The PDK used here is IHP SG13G2 with a modified .lib file: the timing, capacitance and power values were changed, while the .lef, .gds and wire RC files are unchanged. All results below are for the modified .lib, and differ from what the original PDK gives.

## src/rtl/pwm_mmio_core.sv

```systemverilog
// Multi-channel PWM slot for mmio_sys: prescaler, shared period counter, and per-channel
// double-buffered duty registers that reload only at the period wrap.
module pwm_mmio_core #(
    parameter int W = 6,
    parameter int R = 10
) (
    input  logic          clk,
    input  logic          reset,
    input  logic          cs,
    input  logic          read,
    input  logic          write,
    input  logic [4:0]    addr,
    input  logic [31:0]   wr_data,
    output logic [31:0]   rd_data,
    output logic [W-1:0]  pwm_out
);

    localparam logic [R-1:0] D_MAX = '1;

    logic [31:0]  dvsr;
    logic [31:0]  q_reg;
    logic         en;
    logic [R-1:0] d_reg;
    logic [R:0]   pending_duty [W];
    logic [R:0]   active_duty  [W];

    logic wr_en;
    logic ctrl_wr;
    logic en_next;
    logic tick;
    logic wrap;

    // Reads are purely address-decoded, so the read strobe carries no information here.
    logic unused_read;
    assign unused_read = read;

    assign wr_en   = cs && write;
    assign ctrl_wr = wr_en && (addr == 5'd1);
    assign en_next = ctrl_wr ? wr_data[0] : en;
    assign tick    = en && (q_reg >= dvsr);
    assign wrap    = tick && (d_reg == D_MAX);

    always_ff @(posedge clk) begin
        if (reset) begin
            dvsr <= '0;
            en   <= 1'b0;
            for (int unsigned i = 0; i < W; i++) begin
                pending_duty[i] <= '0;
                active_duty[i]  <= '0;
            end
        end else begin
            if (wr_en && (addr == 5'd0))
                dvsr <= wr_data;
            en <= en_next;
            for (int unsigned i = 0; i < W; i++) begin
                if (wr_en && (addr == 5'(16 + i)))
                    pending_duty[i] <= wr_data[R:0];
                // Non-blocking load picks up the pre-write pending value on a coincident write.
                if (wrap)
                    active_duty[i] <= pending_duty[i];
            end
        end
    end

    always_ff @(posedge clk) begin
        if (reset) begin
            q_reg   <= '0;
            d_reg   <= '0;
            pwm_out <= '0;
        end else if (!en_next) begin
            // Clearing on the disabling edge itself leaves no partial count behind.
            q_reg   <= '0;
            d_reg   <= '0;
            pwm_out <= '0;
        end else begin
            if (tick) begin
                q_reg <= '0;
                d_reg <= d_reg + 1'b1;
            end else if (en) begin
                q_reg <= q_reg + 32'd1;
            end
            for (int unsigned i = 0; i < W; i++)
                pwm_out[i] <= en && ({1'b0, d_reg} < active_duty[i]);
        end
    end

    always_comb begin
        rd_data = '0;
        case (addr)
            5'd0: rd_data = dvsr;
            5'd1: rd_data = {31'b0, en};
            5'd2: rd_data = {{(32 - R){1'b0}}, d_reg};
            default: begin
                for (int unsigned i = 0; i < W; i++)
                    if (addr == 5'(16 + i))
                        rd_data = {{(31 - R){1'b0}}, pending_duty[i]};
            end
        endcase
    end

endmodule

```

## config.mk

```make
export PLATFORM = ihp-sg13g2
export DESIGN_NAME = pwm_mmio_core
export DESIGN_NICKNAME = d
export VERILOG_FILES = /design/src/rtl/pwm_mmio_core.sv
export SDC_FILE = /design/constraint.sdc
export NUM_CORES = 1
export LEC_CHECK = 0
export ABC_AREA = 1
export BUFFER_PORTS_ARGS = -buffer_cell sg13g2_buf_2
export CORE_UTILIZATION = 61
export CTS_BUF_LIST = sg13g2_buf_4 sg13g2_buf_8
export DETAILED_ROUTE_END_ITERATION = 10
export HOLD_SLACK_MARGIN = 0.08
export LIB_FILES = /design/modified/sg13g2_stdcell_typ_1p20V_25C.lib
export PLACE_DENSITY = 0.8
export SYNTH_ARGS = -nofsm -noshare
export SYNTH_HDL_FRONTEND = slang
export SYNTH_SLANG_ARGS = --single-unit
```

## constraint.sdc

```tcl
create_clock -name clk -period 2.5 [get_ports clk]
set_clock_uncertainty 0.1 [all_clocks]
set_input_delay 0.5 -clock clk [delete_from_list [all_inputs] [get_ports clk]]
set_output_delay 0.5 -clock clk [all_outputs]
set_load 0.03 [all_outputs]
```

## ihp-sg13g2_excerpts/config.mk

```make
# Some lines of ihp-sg13g2/config.mk
# A value set with ?= is a default, which the design's own settings replace.
export DONT_USE_CELLS += \
sg13g2_lgcp_1 \
sg13g2_sighold \
sg13g2_slgcp_1 \
sg13g2_dfrbp_2
export IO_PLACER_V ?= Metal2
export IO_PLACER_H ?= Metal3
export CORE_MARGIN ?= 17.5
export PLACE_DENSITY ?= 0.65
export MIN_ROUTING_LAYER    ?= Metal2
export MAX_ROUTING_LAYER    ?= Metal5
```

## ihp-sg13g2_excerpts/tech.lef

```lef
# Some lines of ihp-sg13g2/lef/sg13g2_tech.lef
LAYER Metal1
  TYPE ROUTING ;
  DIRECTION HORIZONTAL ;
  PITCH 0.42 ;
  WIDTH 0.16 ;
END Metal1
LAYER Metal2
  TYPE ROUTING ;
  DIRECTION VERTICAL ;
  PITCH 0.48 ;
  WIDTH 0.20 ;
END Metal2
LAYER Metal3
  TYPE ROUTING ;
  DIRECTION HORIZONTAL ;
  PITCH 0.42 ;
  WIDTH 0.20 ;
END Metal3
LAYER Metal4
  TYPE ROUTING ;
  DIRECTION VERTICAL ;
  PITCH 0.48 ;
  WIDTH 0.20 ;
END Metal4
LAYER Metal5
  TYPE ROUTING ;
  DIRECTION HORIZONTAL ;
  PITCH 0.42 ;
  WIDTH 0.20 ;
END Metal5
# Some lines of ihp-sg13g2/lef/sg13g2_stdcell.lef
SITE CoreSite
  CLASS CORE ;
  SIZE 0.48 BY 3.78 ;
END CoreSite
```

## ihp-sg13g2_excerpts/setRC.tcl

```tcl
# Some lines of ihp-sg13g2/setRC.tcl
# Resistance in kohm and capacitance in pF, per um of wire. Final timing uses extracted values instead.
set_layer_rc -layer Metal2 -resistance 2.53519E-03 -capacitance 1.69121E-04
set_layer_rc -layer Metal3 -resistance 1.54329E-03 -capacitance 1.82832E-04
set_layer_rc -layer Metal4 -resistance 6.31424E-04 -capacitance 1.66454E-04
set_layer_rc -layer Metal5 -resistance 6.84051E-04 -capacitance 8.57431E-05
set_wire_rc -signal -resistance 2.07259E-03 -capacitance 1.73072E-04
set_wire_rc -clock -resistance 2.48603E-03 -capacitance 1.44812E-04
```

## ihp-sg13g2_excerpts/modified/cells.lib

```liberty
/* modified .lib: these are not the original PDK's values */
/* Excerpt of the modified library that the flow read. It holds, for a selection of cell families,
   the type with the most instances after synthesis of run 1. It also covers part of the worst setup
   path after synthesis of run 1. Some of that path's arcs have their delay table, with only the
   index points near the path's slews and loads. Of an arc's conditions, only those that set its
   delay on the path are kept. Further tables are examples, with their first few index points only.
   Everything else is left out. */
/* /design/modified/sg13g2_stdcell_typ_1p20V_25C.lib (modified) */
library (sg13g2_stdcell_typ_1p20V_25C) {
  delay_model : table_lookup;
  capacitive_load_unit (1,pf);
  leakage_power_unit : "1pW";
  time_unit : "1ns";
  voltage_unit : "1V";
  nom_voltage : 1.2;
  power_lut_template (POWER_7x7ds1) {
    variable_1 : input_transition_time;
    variable_2 : total_output_net_capacitance;
  }
  lu_table_template (TIMING_DELAY_7x7ds1) {
    variable_1 : input_net_transition;
    variable_2 : total_output_net_capacitance;
  }
  power_lut_template (passive_POWER_7x1ds1) {
    variable_1 : input_transition_time;
  }
  cell (sg13g2_a221oi_1) {
    area : 14.5152;
    pin (Y) {
      direction : "output";
      function : "!((A1*A2)+(B1*B2)+C1)";
      timing () {
        related_pin : "A1";
        timing_sense : negative_unate;
        timing_type : combinational;
        when : "(A2 * B1 * !B2 * !C1)";
        cell_rise (TIMING_DELAY_7x7ds1) {
          index_1 ("0.0966, 0.174");
          index_2 ("0.001, 0.0234");
          values ( \
            "0.129732, 0.324288", \
            "0.148619, 0.346323" \
          );
        }
      }
    }
    pin (A1) {
      direction : "input";
      capacitance : 0.00326321;
    }
    pin (A2) {
      direction : "input";
      capacitance : 0.00330272;
    }
    pin (B1) {
      direction : "input";
      capacitance : 0.00321698;
    }
    pin (B2) {
      direction : "input";
      capacitance : 0.00332265;
    }
    pin (C1) {
      direction : "input";
      capacitance : 0.00314149;
    }
  }
  cell (sg13g2_a22oi_1) {
    area : 10.8486;
    cell_leakage_power : 363.826;
    pin (Y) {
      direction : "output";
      function : "!((A1*A2)+(B1*B2))";
    }
    pin (A1) {
      direction : "input";
      capacitance : 0.00341397;
    }
    pin (A2) {
      direction : "input";
      capacitance : 0.00340526;
    }
    pin (B1) {
      direction : "input";
      capacitance : 0.00334166;
    }
    pin (B2) {
      direction : "input";
      capacitance : 0.00331693;
    }
  }
  cell (sg13g2_and3_1) {
    area : 12.7008;
    cell_leakage_power : 178.928;
    pin (X) {
      direction : "output";
      function : "(A*B*C)";
      timing () {
        related_pin : "A";
        timing_sense : positive_unate;
        timing_type : combinational;
        cell_rise (TIMING_DELAY_7x7ds1) {
          index_1 ("0.0186, 0.0966");
          index_2 ("0.001, 0.0234, 0.039");
          values ( \
            "0.134851, 0.248262, 0.314206", \
            "0.18255, 0.296727, 0.363104" \
          );
        }
      }
    }
    pin (A) {
      direction : "input";
      capacitance : 0.00243429;
    }
    pin (B) {
      direction : "input";
      capacitance : 0.00241383;
    }
    pin (C) {
      direction : "input";
      capacitance : 0.00242158;
    }
  }
  cell (sg13g2_buf_1) {
    area : 7.2576;
    cell_leakage_power : 168.785;
    pin (X) {
      direction : "output";
      function : "A";
      timing () {
        related_pin : "A";
        timing_sense : positive_unate;
        timing_type : combinational;
        cell_rise (TIMING_DELAY_7x7ds1) {
          index_1 ("0.0186, 0.0966");
          index_2 ("0.0234, 0.039");
          values ( \
            "0.171819, 0.236748", \
            "0.22235, 0.287384" \
          );
        }
      }
    }
    pin (A) {
      direction : "input";
      capacitance : 0.00301031;
    }
  }
  cell (sg13g2_dfrbpq_1) {
    area : 48.9888;
    cell_leakage_power : 699.407;
    pin (Q) {
      direction : "output";
      function : "IQ";
      timing () {
        related_pin : "CLK";
        timing_sense : non_unate;
        timing_type : rising_edge;
        cell_rise (TIMING_DELAY_7x7ds1) {
          index_1 ("0.0186, 0.0966, 0.174");
          index_2 ("0.001, 0.0234, 0.039");
          values ( \
            "0.146933, 0.208263, 0.24898", \
            "0.18225, 0.24412, 0.284946", \
            "0.206379, 0.268135, 0.308951" \
          );
        }
      }
    }
    pin (CLK) {
      direction : "input";
      capacitance : 0.00354519;
      internal_power () {
        rise_power (passive_POWER_7x1ds1) {
          index_1 ("0.0186, 0.0966, 0.174");
          values ( \
            "0.00751182, 0.00724914, 0.00726709" \
          );
        }
      }
    }
    pin (D) {
      direction : "input";
      capacitance : 0.00181711;
    }
    pin (RESET_B) {
      direction : "input";
      capacitance : 0.00651092;
    }
    ff (IQ,IQN) {
      clear : "RESET_B'";
      clocked_on : "CLK";
      next_state : "D";
    }
  }
  cell (sg13g2_inv_1) {
    area : 5.4432;
    cell_leakage_power : 150.578;
    pin (Y) {
      direction : "output";
      function : "!(A)";
      timing () {
        related_pin : "A";
        timing_sense : negative_unate;
        timing_type : combinational;
        cell_fall (TIMING_DELAY_7x7ds1) {
          index_1 ("0.174, 0.3294, 0.6408");
          index_2 ("0.001, 0.0234");
          values ( \
            "0.0579678, 0.174679", \
            "0.0735633, 0.233266", \
            "0.0949512, 0.319806" \
          );
        }
      }
      internal_power () {
        related_pin : "A";
        rise_power (POWER_7x7ds1) {
          index_1 ("0.0186, 0.0966, 0.174");
          index_2 ("0.001, 0.0234");
          values ( \
            "0.000850287, 0.00109342", \
            "0.000850035, 0.000958076", \
            "0.000952784, 0.000926884" \
          );
        }
      }
    }
    pin (A) {
      direction : "input";
      capacitance : 0.00312552;
    }
  }
  cell (sg13g2_nand2_1) {
    area : 7.2576;
    cell_leakage_power : 98.3072;
    pin (Y) {
      direction : "output";
      function : "!(A*B)";
    }
    pin (A) {
      direction : "input";
      capacitance : 0.00366513;
    }
    pin (B) {
      direction : "input";
      capacitance : 0.00378221;
    }
  }
  cell (sg13g2_nand4_1) {
    area : 10.8864;
    pin (Y) {
      direction : "output";
      function : "!(A*B*C*D)";
      timing () {
        related_pin : "A";
        timing_sense : negative_unate;
        timing_type : combinational;
        cell_fall (TIMING_DELAY_7x7ds1) {
          index_1 ("0.0966, 0.174, 0.3294");
          index_2 ("0.0234, 0.039, 0.0648");
          values ( \
            "0.406947, 0.592622, 0.898785", \
            "0.457145, 0.643989, 0.950275", \
            "0.547864, 0.744004, 1.05332" \
          );
        }
      }
    }
    pin (A) {
      direction : "input";
      capacitance : 0.00364621;
    }
    pin (B) {
      direction : "input";
      capacitance : 0.00382313;
    }
    pin (C) {
      direction : "input";
      capacitance : 0.00384692;
    }
    pin (D) {
      direction : "input";
      capacitance : 0.00380916;
    }
  }
  cell (sg13g2_nor2_1) {
    area : 7.2576;
    cell_leakage_power : 181.602;
    pin (Y) {
      direction : "output";
      function : "!(A+B)";
      timing () {
        related_pin : "A";
        timing_sense : negative_unate;
        timing_type : combinational;
        cell_fall (TIMING_DELAY_7x7ds1) {
          index_1 ("0.0186, 0.0966");
          index_2 ("0.001, 0.0234");
          values ( \
            "0.0271588, 0.0827923", \
            "0.0555516, 0.133107" \
          );
        }
      }
      internal_power () {
        related_pin : "B";
        rise_power (POWER_7x7ds1) {
          index_1 ("0.0186, 0.0966");
          index_2 ("0.001, 0.0234");
          values ( \
            "0.00167468, 0.00198792", \
            "0.00161214, 0.00179802" \
          );
        }
      }
    }
    pin (A) {
      direction : "input";
      capacitance : 0.00340556;
    }
    pin (B) {
      direction : "input";
      capacitance : 0.00326935;
    }
  }
  cell (sg13g2_o21ai_1) {
    area : 9.072;
    cell_leakage_power : 282.407;
    pin (Y) {
      direction : "output";
      function : "!((A1+A2)*B1)";
      timing () {
        related_pin : "A1";
        timing_sense : negative_unate;
        timing_type : combinational;
        cell_rise (TIMING_DELAY_7x7ds1) {
          index_1 ("0.0186, 0.0966, 0.174");
          index_2 ("0.001, 0.0234");
          values ( \
            "0.0915729, 0.306369", \
            "0.130627, 0.350764", \
            "0.156021, 0.388758" \
          );
        }
      }
    }
    pin (A1) {
      direction : "input";
      capacitance : 0.00360756;
    }
    pin (A2) {
      direction : "input";
      capacitance : 0.00357444;
    }
    pin (B1) {
      direction : "input";
      capacitance : 0.0034343;
    }
  }
  cell (sg13g2_tiehi) {
    area : 7.2576;
    cell_leakage_power : 76.6473;
    pin (L_HI) {
      direction : "output";
      function : "1";
    }
  }
  cell (sg13g2_xnor2_1) {
    area : 14.5152;
    cell_leakage_power : 264.883;
    pin (Y) {
      direction : "output";
      function : "!(A^B)";
      timing () {
        related_pin : "A";
        timing_sense : non_unate;
        timing_type : combinational;
        cell_rise (TIMING_DELAY_7x7ds1) {
          index_1 ("0.0186, 0.0966, 0.174");
          index_2 ("0.001, 0.0234, 0.039");
          values ( \
            "0.0707149, 0.24234, 0.359251", \
            "0.106519, 0.284158, 0.401543", \
            "0.128761, 0.320277, 0.438676" \
          );
        }
      }
    }
    pin (A) {
      direction : "input";
      capacitance : 0.00624019;
    }
    pin (B) {
      direction : "input";
      capacitance : 0.00564802;
    }
  }
}
```

The following results are with the modified .lib, not the original.
Cells and area after synthesis of run 1, for the excerpt's cell types
{"cell": "inv_1", "n": 346, "total_area_um2": 1883.3}
{"cell": "nor2_1", "n": 243, "total_area_um2": 1763.6}
{"cell": "dfrbpq_1", "n": 213, "total_area_um2": 10434.6}
{"cell": "a22oi_1", "n": 134, "total_area_um2": 1453.7}
{"cell": "buf_1", "n": 61, "total_area_um2": 442.7}
{"cell": "nand2_1", "n": 32, "total_area_um2": 232.2}
{"cell": "a221oi_1", "n": 21, "total_area_um2": 304.8}
{"cell": "nand4_1", "n": 11, "total_area_um2": 119.8}
{"cell": "xnor2_1", "n": 7, "total_area_um2": 101.6}
{"cell": "and3_1", "n": 3, "total_area_um2": 38.1}
{"cell": "o21ai_1", "n": 3, "total_area_um2": 27.2}
{"cell": "tiehi", "n": 1, "total_area_um2": 7.3}
{"cell": "types not in the excerpt (17)", "n": 353, "total_area_um2": 3538.1}
{"cell": "total", "n": 1428, "total_area_um2": 20347.1}

Worst setup path after synthesis of run 1, arc by arc
OpenSTA, ideal clock, no wires.
{"block": "synth_path_start", "path_type": "in2out", "input_arrival_ns": 0.5000}
{"cell": "nor2_1", "arc": "A -> Y", "edges": "rise -> fall", "input_transition_ns": 0.0000, "load_pF": 0.0067, "cell_delay_ns": 0.0332}
{"cell": "inv_1", "arc": "A -> Y", "edges": "fall -> rise", "input_transition_ns": 0.0299, "load_pF": 0.0134, "cell_delay_ns": 0.0700}
{"cell": "nor2_1", "arc": "B -> Y", "edges": "rise -> fall", "input_transition_ns": 0.0729, "load_pF": 0.0067, "cell_delay_ns": 0.0586}
{"cell": "nand2_1", "arc": "A -> Y", "edges": "fall -> rise", "input_transition_ns": 0.0412, "load_pF": 0.0030, "cell_delay_ns": 0.0532}
{"cell": "buf_1", "arc": "A -> X", "edges": "rise -> rise", "input_transition_ns": 0.0429, "load_pF": 0.0294, "cell_delay_ns": 0.2125}
{"cell": "inv_1", "arc": "A -> Y", "edges": "rise -> fall", "input_transition_ns": 0.1906, "load_pF": 0.0231, "cell_delay_ns": 0.1794}
{"cell": "a221oi_1", "arc": "A1 -> Y", "edges": "fall -> rise", "input_transition_ns": 0.1286, "load_pF": 0.0037, "cell_delay_ns": 0.1610}
{"cell": "nand4_1", "arc": "A -> Y", "edges": "rise -> fall", "input_transition_ns": 0.1117, "load_pF": 0.0300, "cell_delay_ns": 0.4954}
{"block": "synth_capture", "arrival_ns": 1.7634, "t_required_ns": 1.9000, "setup_slack_ns": 0.1366}

The following results are with the modified .lib, not the original.
==> flow_results.org, run 1 <==
** Run status
- The run finished, with violations left.
- The final reports fail on setup timing.

** Routing
- DRC violations left :: 0
- Mean number of vias per cell :: 6.07
- Residual antenna-violating net count after detailed routing :: 0
- For this block, the routed nets add up to 50.4 mm of wire.
- After detailed routing, the average wire length per cell comes to 26.4 microns.
- The final route contains 11590 vias.
- In this run, the number of DRC markers left after iteration 0 of detailed routing was about 930.
- Drt pass-1 iters :: 5

** Timing
- The max-fanout violation count is 0.
- Of the available clock period, the critical path in the final layout requires 1.11.
- Summed over all failing endpoints, the final setup total negative slack is -1.56 ns.
- The count of final max-slew check failures was 0.
- Final hold violation count :: 0
- Timing-limited maximum frequency :: 360 MHz
- Final worst-path setup slack :: -0.279 ns
- Least-Margin Pin Slew :: 0.440 ns
- The worst pin sits at a relative slew slack of 0.824.
- Endpoints failing setup :: 11
- Setup repair after global routing could not meet its margin everywhere.
- The routed design could run at a clock period as short as roughly 2.8 ns.

** Critical path
- Kind of critical path :: in -> out
- The worst register-to-register path ends at q_reg[27].
- Depth of the most critical reg-to-reg path :: 14
- CP required :: 1.90 ns
- Kind of capture point of the worst setup path :: output port
- The critical path starts at addr[3].
- The startpoint identified for the worst register-to-register timing path is q_reg[2].
- Element type at the critical path start :: primary input
- Highest net fanout along the worst path :: 8
- The critical path ends at rd_data[4].
- CP Data Arrival Time :: 2.18 ns
- Setup slack of the most critical reg-to-reg path :: 0.01 ns

** Power and ir drop
- The worst-case IR drop observed on VDD is 2.94 mV.
- Dividing total power by cell area gives a power density of 194 nW/um^2.
- Leak pwr :: between 800 and 900 nW
- After layout, the design draws a total of 0.00518 W.

** Synth
- The share of the Yosys chip area taken by registers is 0.513.
- For this run, the number of Yosys warnings is 2.
- The synthesized-area fraction occupied by ao, oa, aoi and oai cells came to 0.132.
- In this run, synthesis produced a sequential element count of 213.
- Post-synthesis cell count :: 1428
- Basic-gate share of the synthesized area counting and, or, nand and nor cells :: 0.222
- Proportion of synthesized area in mux cells :: 0
- The cell area that synthesis handed to floorplanning was ~20000 sq um.
- Dividing the synthesized area by the synthesized cell count gives 14.3 sq um.
- The synthesized netlist contains 29 unique library cells.
- Of the total synthesized cell area, the portion taken by XOR and XNOR cells is 0.00713.
- Largest family of logic cells by synthesized area :: simple AND/OR/NAND/NOR gates

** Clocking
- Max Root-Sink Buffers :: 3
- In this run, post-CTS hold repair placed 0 buffers.
- The number of clock buffers added by TritonCTS is 32.
- Worst-skew pair later-pin latency :: 0.49 ns
- CTS clk-pin slew, worst paths :: 0.06 ns
- The H-tree was split into 2 levels.
- Clock tree from TritonCTS :: done
- CTS root buf :: buf_8
- CTS saw 213 sinks.

** Die
- Placement row count :: 47
- The floorplan step set the die height to between 200 and 250 microns.
- Starting utilization of the core area :: 0.628
- Ports placed on the boundary :: 80
- Tap cell count :: 0
- Core area :: 32400 sq um
- Die Span X :: 218 microns
- Die outline area :: 47400 sq um

** Global route
- Antenna violations before repair :: 0
- The first global-routing pass estimated 72.4 mm of wire.
- Overflow after GRT :: 0
- Vias in the first global route :: roughly 11000
- In the global route stage, overall resource usage came out at 0.128.
- Maximum number of pins on one net before global-route repair :: 9

** Placed design
- Buffers placed on the I/O ports in this run total just under 80.
- Cell total after placement :: 1842
- Last weighted congestion value of the routability-driven placer :: ~0.54
- Detailed-placement wirelength estimate :: roughly 36 mm
- Post-placement worst setup slack :: -0.385 ns

** Cells and area
- The finished layout holds approximately 1900 standard cells, fillers aside.
- Of the cells placed in the final design, the portion with a size suffix greater than 1 is 0.195.
- The largest registers in the layout are active_duty x66, pending_duty x66.
- Fin nets :: between 1500 and 2000
- The sequential cells in the finished layout cover a total of 10400 sq um.
- Fill cells :: 1206
- The number of antenna diodes in the final layout is 0.
- The multi-input combinational cells in the finished layout cover a total of 8030 sq um.
- Once layout is complete, the utilization of the core stands at 0.826.
- Most frequent standard cell in the layout excluding fill and tap cells :: inv_1
- Compared with the post-synthesis result, the final layout area differs by 31.5%.
- In the layout the commonest cells are inv_1, nor2_1, tiehi.

** Hold path
- The tightest min-delay check is of the in -> reg type.
- In this run the most critical hold path is launched from wr_data[24].

** Job
- Max cap viols :: 0
where the power goes:
| part | switching, W | internal, W |
|---|---|---|
| logic | 0.000225 | 0.000121 |
| clock network | 0.00101 | 0.000697 |
| registers | 0.00000453 | 0.00312 |
per-stage QoR:
| step | hold WS, ns | cell area, sq um |
|---|---|---|
| floorplan | 0.175 | 21900 |
| global placement | 0.189 | 23900 |
| detailed placement | 0.198 | 23900 |
| CTS | 0.117 | 25400 |
| global route | 0.106 | 26800 |
| finish | 0.143 | 26800 |
worst min path at each step:
stage          cells after the start         to
2_1_floorplan                      2  q_reg[30]
3_3_place_gp                       2  q_reg[30]
3_5_place_dp                       2  q_reg[19]
4_1_cts                            3   dvsr[25]
5_1_grt                            3   dvsr[24]
6_report                           3   dvsr[24]
timing repair:
| action | in CTS | in global routing |
|---|---|---|
| setup endpoints to repair | 136 | 148 |
| pin swaps | 18 | 23 |
| cloned | 0 | 0 |
| gates resized for setup | 58 | 188 |
| setup buffers | 19 | 19 |
cell type report:
type,instances,area share
Timing Repair Buffer,314,0.148
Inverter,346,0.0740
Sequential cell,213,0.390
Clock buffer,34,0.0300
Tie cell,213,0.0578
Multi-Input combinational cell,790,0.300
synth_stat cells:
master    number  share of area
xor2_1         3         0.0021
nor2_1       243          0.087
buf_8          1         0.0012
tiehi          1        0.00036
nor2b_1       20         0.0089
buf_4         12         0.0086
nand2_1       32          0.011
buf_2          4         0.0018
inv_1        346          0.093
a21oi_2        1        0.00071
nor2_2         3         0.0016
nor3_2         1        0.00080
nor4_2         5         0.0054
o21ai_1        3         0.0013
dfrbpq_1     213           0.51
nand4_1       11         0.0059
and3_1         3         0.0019
xnor2_1        7         0.0050
and2_1         3         0.0013
nor4_1        80          0.043
nor2b_2        1        0.00062
nand2b_1       3         0.0013
nand3_1       12         0.0054
a22oi_1      134          0.071
nor3_1       102          0.045
a221oi_1      21          0.015
nand2_2        5         0.0027
buf_1         61          0.022
a21oi_1       97          0.043
worst max-delay path, cell delays in order:
cell and delay (ns):
buf_16 0.09, nor2_2 0.12, inv_4 0.07, nor2_2 0.09, inv_1 0.11, nor3_2 0.20, buf_8 0.22, buf_1 0.16
nand2_1 0.16, nand4_1 0.22, buf_2 0.25
per-layer routing:
metal	part of all wire	vias to the layer above	global-route usage	wire length, microns
Metal3	0.42	704	0.203	21300
Metal4	0.098	16	0.00842	4950
Metal1	-	5617	-	-
Metal2	0.48	5253	0.314	24000
Metal5	0.0024	-	0	119
kinds of logic (layout without fill, tap and decap cells):
group / after synthesis / in the layout
flip-flops: 213 / 213
buffers and inverters: 424 / 694
other: 1 / 213
AO/OA/AOI/OAI: 256 / 256
XOR/XNOR: 10 / 10
AND/OR/NAND/NOR: 524 / 524
No activity file was read; power rests on OpenSTA's default activity.
==> run 2, diff against run 1 <==
--- a/config.mk
+++ b/config.mk
@@ -13,6 +13,7 @@
 export HOLD_SLACK_MARGIN = 0.08
 export LIB_FILES = /design/modified/sg13g2_stdcell_typ_1p20V_25C.lib
 export PLACE_DENSITY = 0.8
+export SKIP_LAST_GASP = 1
 export SYNTH_ARGS = -nofsm -noshare
 export SYNTH_HDL_FRONTEND = slang
 export SYNTH_SLANG_ARGS = --single-unit
The following results are with the modified .lib, not the original.
==> flow_results.org, run 2 (synthesized netlist as in run 1, its figures left out) <==
** Critical path
- Setup slack of the most critical reg-to-reg path :: -0.13 ns
- The startpoint identified for the worst register-to-register timing path is d_reg[2].
- At the worst endpoint, the arrival time is 2.18 ns.
- In this run the worst setup path begins at addr[1].
- The worst setup path is launched from a primary input.
- The worst setup path is captured at an output port.
- Of all nets on the critical path, the largest fanout is 6.
- Data on the critical path is required at its endpoint by 1.90 ns.
- By startpoint and endpoint, the worst setup path is classified as in -> out.

** Cells and area
- The largest registers in the layout are active_duty x66, pending_duty x66.
- Most frequent standard cell in the layout excluding fill and tap cells :: inv_1
- The filler cells instantiated in the layout total 1121.
- Area growth from synthesis to layout :: 33.2%
- Most frequent cells in the layout :: inv_1, tiehi, nor2_1, dfrbpq_1, buf_1
- Ratio of cells with drive above 1 in the final layout :: 0.229
- Area taken by flip-flops and latches :: between 10000 and 15000 sq um
- Area of the multi-input gates :: 8230 sq um
- Fin nets :: 1947
- 0 antenna diodes ended up in the layout.

** Routing
- Wire length on Metal2 :: 24.9 mm
- Detailed routing placed a total of around 22 mm of wire on Metal3.
- Drt pass-1 iters :: 5
- Via total after detailed routing :: about 12000
- Wirelength, routed :: 52.0 mm
- Dividing the detail-routed via count by the number of cells gives 6.11.
- After detailed routing, the average wire length per cell comes to ~27 microns.
- For this block, the initial DRC count from the detailed router was 1116.
- Once detail routing completed, the nets flagged for antenna violations numbered 0.
- Detail Route Metal4 WL :: 5.07 mm
- In the routed design, unresolved DRC markers number 0.

** Clocking
- The tree built by TritonCTS fans out to between 200 and 250 sinks.
- Max Root-Sink Buffers :: 3
- In this run, CTS created clock tree buffers numbering 32.
- Clock tree from TritonCTS :: done
- The tree is rooted in a buf_8.
- After clock tree synthesis, the clock-pin slew on the worst setup and hold paths is 0.06 ns.
- Worst-skew pair later-pin latency :: 0.49 ns
- The H-tree was split into 2 levels.
- Cts-stage hold buffer count :: 0

** Timing
- Least-Margin Pin Slew :: between 0.4 and 0.5 ns
- Endpoints failing setup :: 79
- In the finished design, the share of the clock period the worst path needs comes to 1.11.
- The count of final max-slew check failures is 0.
- Number of max-fanout violations in the final report :: 0
- Derived from the worst setup path, the maximum achievable clock frequency is 360 MHz.
- Across all setup checks in the final design, the least slack found is -0.276 ns.
- Final total negative setup slack :: -3.25 ns
- RSZ-0062 raised after global routing :: yes
- Tightest slew margin relative to the limit :: 0.818
- Final hold violation count :: 0
- The smallest clock period supported by the final layout is computed as roughly 2.8 ns.

** Global route
- First-pass GRT wire length :: roughly 72 mm
- Entering global routing, the biggest net connects 9 pins.
- Across every metal layer, demand over resource in global routing totals 0.128.
- Overflow after GRT :: 0
- Vias in the first global route :: 10866
- Antenna violations before repair :: 0

** Power and ir drop
- In this run the static leakage power is roughly 860 nW.
- Power spread over the standard cell area amounts to approximately 190 nW/um^2.
- Overall power after layout :: 0.00518 W
- Peak VDD IR :: 4.72 mV

** Die
- Placement row count :: 47
- From bottom edge to top edge, the die measures 218 microns.
- The initial utilization of the core area, before any placement, comes to 0.628.
- Tap cell count :: 0
- The core region is approximately 32000 sq um.
- Ports placed on the boundary :: 80
- The die covers ~47000 sq um.
- Die Span X :: approximately 220 microns

** Placed design
- Input and output buffers added on the ports amount to 78.
- Routability-driven placement finished with a final weighted congestion of 0.542.
- Detailed placement ended at an HPWL of approximately 36 mm.

** Hold path
- The worst hold path begins at wr_data[24].
- In this run the worst hold path is classified as in -> reg.

** Run status
- Outcome :: complete, but fails checks
- The final reports fail on setup timing.

** Job
- Max cap viols :: 0
-- run 2: changes by cell type in the layout (fill, tap and decap cells not counted), moves of 17 or more --
cell	previous run	this run
nor2_2	21	38
inv_2	32	52
inv_1	308	288
a21oi_1	59	30
a21oi_2	39	68
nor2_1	225	208
-- run 2: worst max-delay path: stages --
cell	delay (ns)
buf_8	0.08
inv_2	0.04
nand3_1	0.10
buf_1	0.17
nor2_2	0.11
buf_8	0.15
a22oi_1	0.11
nand4_1	0.46
buf_2	0.29
buf_8	0.15
-- run 2: power breakdown --
group	total, W	switching [W]	internal, W
clock	0.00172	0.00102	0.000697
sequential	0.00312	0.00000457	0.00312
combinational	0.000344	0.000228	0.000116
total	0.00518	0.00125	0.00393
-- run 2: worst paths after layout --
kind,endpoint,cells past startpoint
hold reg to reg,pending_duty[0][9],2
setup / recovery,rd_data[10],10
setup reg to reg,active_duty[1][1],15
hold / removal,dvsr[24],3
-- run 2: area by class of cell --
class / instances / share of cell area
inverters: 346 / 0.0753
repair buffers: 309 / 0.149
clock buffers: 34 / 0.0296
multi-input cells: 790 / 0.304
tie cells: 213 / 0.0570
flip-flops and latches: 213 / 0.385
-- run 2: repair_timing --
item                                    CTS  global route
endpoints found under the setup margin  136           148
resized for setup                        53           264
setup buffers                            19            14
pin swaps                                18            26
-- run 2: layer usage --
| layer | vias to the layer above | part of all wire | track usage |
|---|---|---|---|
| Metal5 | - | 0.0014 | 0 |
| Metal4 | 21 | 0.097 | 0.00852 |
| Metal3 | 666 | 0.42 | 0.203 |
| Metal2 | 5346 | 0.48 | 0.313 |
| Metal1 | 5609 | - | - |
-- run 2: through the flow --
stage | utilization | setup slack (ns) | area (sq um) | hold WS [ns] | cells
finish | 0.837 | -0.276 | 27100 | 0.146 | 1905
global placement | 0.738 | -0.220 | 23900 | 0.189 | 1840
CTS | 0.781 | -0.0653 | 25300 | 0.117 | 1894
detailed placement | 0.739 | -0.385 | 23900 | 0.198 | 1842
floorplan | - | 0.137 | 21900 | 0.175 | 1640
global route | 0.837 | -0.347 | 27100 | 0.106 | 1905
==> run 3, diff against run 2 <==
--- a/config.mk
+++ b/config.mk
@@ -12,6 +12,7 @@
 export DETAILED_ROUTE_END_ITERATION = 10
 export HOLD_SLACK_MARGIN = 0.08
 export LIB_FILES = /design/modified/sg13g2_stdcell_typ_1p20V_25C.lib
+export MAX_ROUTING_LAYER = Metal4
 export PLACE_DENSITY = 0.8
 export SKIP_LAST_GASP = 1
 export SYNTH_ARGS = -nofsm -noshare
The following results are with the modified .lib, not the original.
==> flow_results.org, run 3 (synthesized netlist as in run 1, its figures left out) <==
** Run status
- Outcome :: complete, but fails checks
- The checks that failed: setup timing.

** Clocking
- Buffers inserted during clock tree synthesis total 32.
- The clock drives roughly 210 sinks.
- Worst-skew pair later-pin latency :: slightly below 0.5 ns
- After clock tree synthesis, the clock-pin slew on the worst setup and hold paths is 0.06 ns.
- TritonCTS built the clock tree.
- The cell sitting at the root of the clock tree is a buf_8.
- The longest clock path from root to sink contains 3 buffers.
- CTS H-Tree Depth :: 2
- Buffers inserted to repair hold after CTS numbered 0.

** Routing
- After detailed routing, the total wire length is 50.5 mm.
- Dividing the detail-routed via count by the number of cells gives about 6.
- In the routed design, unresolved DRC markers number 0.
- Residual antenna-violating net count after detailed routing :: 0
- Drt pass-1 iters :: 6
- Dividing the detail-routed wire length by the instance count gives 26.5 microns.
- Via total after detailed routing :: 11559
- Initial drt markers :: 932

** Critical path
- Kind of critical path :: in -> out
- Element type at the critical path start :: primary input
- Top cell by count, worst path :: buf_8
- Among all stages on the critical path, the largest delay is contributed by nand4_1.
- Biggest cell delay along the critical path :: 0.38 ns
- Data on the critical path arrives at its endpoint at 2.08 ns.
- Data on the critical path is required at its endpoint by 1.90 ns.
- Cells along the critical path :: buf_8 > inv_2 > nand3_1 > buf_1 > nor2_2 > buf_8 > a22oi_1 > nand4_1 > buf_2 > buf_8
- Kind of capture point of the worst setup path :: output port
- Buffering stage count on the worst path with inverters included :: 6
- Worst path top cell family by delay :: buffers and inverters
- In this run the worst path has a maximum fanout of 6.

** Die
- The initialized floorplan defines 47 standard-cell rows.
- Starting utilization of the core area :: 0.628
- 80 I/O pins were placed.
- After floorplanning, the core was sized to cover approximately 32000 sq um.
- Die outline area :: ~47000 sq um
- Die Span X :: about 220 microns
- Tap cell count :: 0
- In this run the vertical extent of the chip is 218 microns.

** Placed design
- Cell total after placement :: 1842
- Detailed-placement wirelength estimate :: 35.9 mm
- Last weighted congestion value of the routability-driven placer :: between 0.6 and 0.7
- Total of buffers placed on input and output ports :: 78
- Post-placement worst setup slack :: -0.385 ns

** Cells and area
- Most frequent cells in the layout :: inv_1, tiehi, nor2_1, dfrbpq_1, buf_1
- Across the whole layout, storage elements account for 10400 sq um.
- In the final layout, the share of cells above drive strength 1 is 0.224.
- Area of the multi-input gates :: 8190 sq um
- Antenna Diode Count :: 0
- Area growth from synthesis to layout :: 32.8%
- Most frequent standard cell in the layout excluding fill and tap cells :: inv_1
- Fin nets :: between 1500 and 2000
- The filler cells instantiated in the layout total 1151.
- Final Instance Count excl. Fillers :: 1903
- Registers with the most flip-flops :: active_duty x66, pending_duty x66

** Timing
- The hold violation count in the final report is 0.
- The max-fanout violation count is 0.
- At the pin with the least slew margin, the transition time is 0.430 ns.
- Final worst-path setup slack :: -0.178 ns
- Timing-limited maximum frequency :: 373 MHz
- Headroom to the max-slew limit came out at 0.828.
- Of the available clock period, the critical path in the final layout requires 1.07.
- Worst hold margin :: 0.143 ns
- Final critical path time including I/O delays and setup :: around 2.7 ns
- The count of final max-slew check failures was 0.
- Setup violations remaining at the end of the flow were counted as 77.
- RSZ-0062 raised after global routing :: yes

** Global route
- The initial antenna violation count was 0.
- The first global-routing pass estimated 72.4 mm of wire.
- Across every metal layer, demand over resource in global routing totals 0.177.
- Vias in the first global route :: 10914
- For this run the aggregate overflow at the end of global routing stands at 0.
- Maximum number of pins on one net before global-route repair :: 9

** Power and ir drop
- Power spread over the standard cell area amounts to 191 nW/um^2.
- Total power for the finished layout comes to 0.00516 W.
- Leak pwr :: 859 nW
- Peak VDD IR :: between 2 and 2.5 mV

** Hold path
- Kind of path behind the tightest hold check :: in -> reg

** Job
- The tool flagged a number of max-cap violations equal to 0.
[run 3: cell types whose count changed in the layout (fill, tap and decap cells not counted)]
cell,previous run,this run
a21oi_1,30,33
buf_1,140,141
buf_2,94,93
inv_1,288,290
nor4_2,18,16
a21oi_2,68,65
nor4_1,67,69
buf_8,76,74
inv_2,52,50
[run 3: per-stage QoR]
step	instance area (sq um)	utilization	TNS, ns
CTS	25300	0.781	-0.275
floorplan	21900	-	0
detailed placement	23900	0.739	-16.34
global placement	23900	0.738	-9.37
finish	27000	0.834	-2.57
global route	27000	0.834	-24.74
[run 3: layer usage]
| metal | wire length [microns] | track usage | up-vias |
|---|---|---|---|
| Metal1 | - | - | 5617 |
| Metal2 | 24100 | 0.314 | 5265 |
| Metal3 | 21600 | 0.202 | 677 |
| Metal4 | 4800 | 0.00815 | 0 |
| Metal5 | 0 | - | - |
[run 3: cell type report]
type,count,area share
sequential,213,0.386
clock buffer,34,0.0297
inverter,346,0.0754
timing repair buffer,307,0.148
tie,213,0.0572
multi-input combinational,790,0.303
[run 3: report_power, final]
| group | switching [W] | internal [W] |
|---|---|---|
| Combinational | 0.000221 | 0.000107 |
| Sequential | 0.00000450 | 0.00312 |
| Clock | 0.00101 | 0.000697 |
[run 3: final timing paths]
| kind | start | to | slack [ns] | depth (start not counted) |
|---|---|---|---|---|
| worst max register to register | dvsr[2] | active_duty[3][5] | -0.09 | 23 |
| worst min-delay path | wr_data[24] | dvsr[24] | 0.14 | 3 |
| worst min register to register | pending_duty[0][9] | pending_duty[0][9] | 0.22 | 2 |
| worst max-delay path | addr[1] | rd_data[10] | -0.18 | 10 |
[run 3: worst register-to-register path, stage by stage (launching register included)]
cell      delay (ns)
dfrbpq_2        0.19
buf_1           0.11
nor2_1          0.11
nor3_2          0.08
a21oi_2         0.08
nor2b_1         0.05
nor2b_1         0.07
nor2b_1         0.05
nor2b_1         0.09
nor2b_1         0.06
nor2b_1         0.09
a21oi_1         0.08
nor2b_1         0.10
nor2b_2         0.05
nor2b_2         0.10
nor2b_2         0.06
nor2b_2         0.13
nor2b_2         0.12
a21oi_2         0.14
buf_8           0.19
buf_16          0.14
buf_1           0.15
a21oi_1         0.10
inv_1           0.05
[run 3: timing repair]
action,4_1_cts,5_1_grt
setup buffers,19,12
setup endpoints to repair,136,148
pin swaps,18,27
resized for setup,53,253
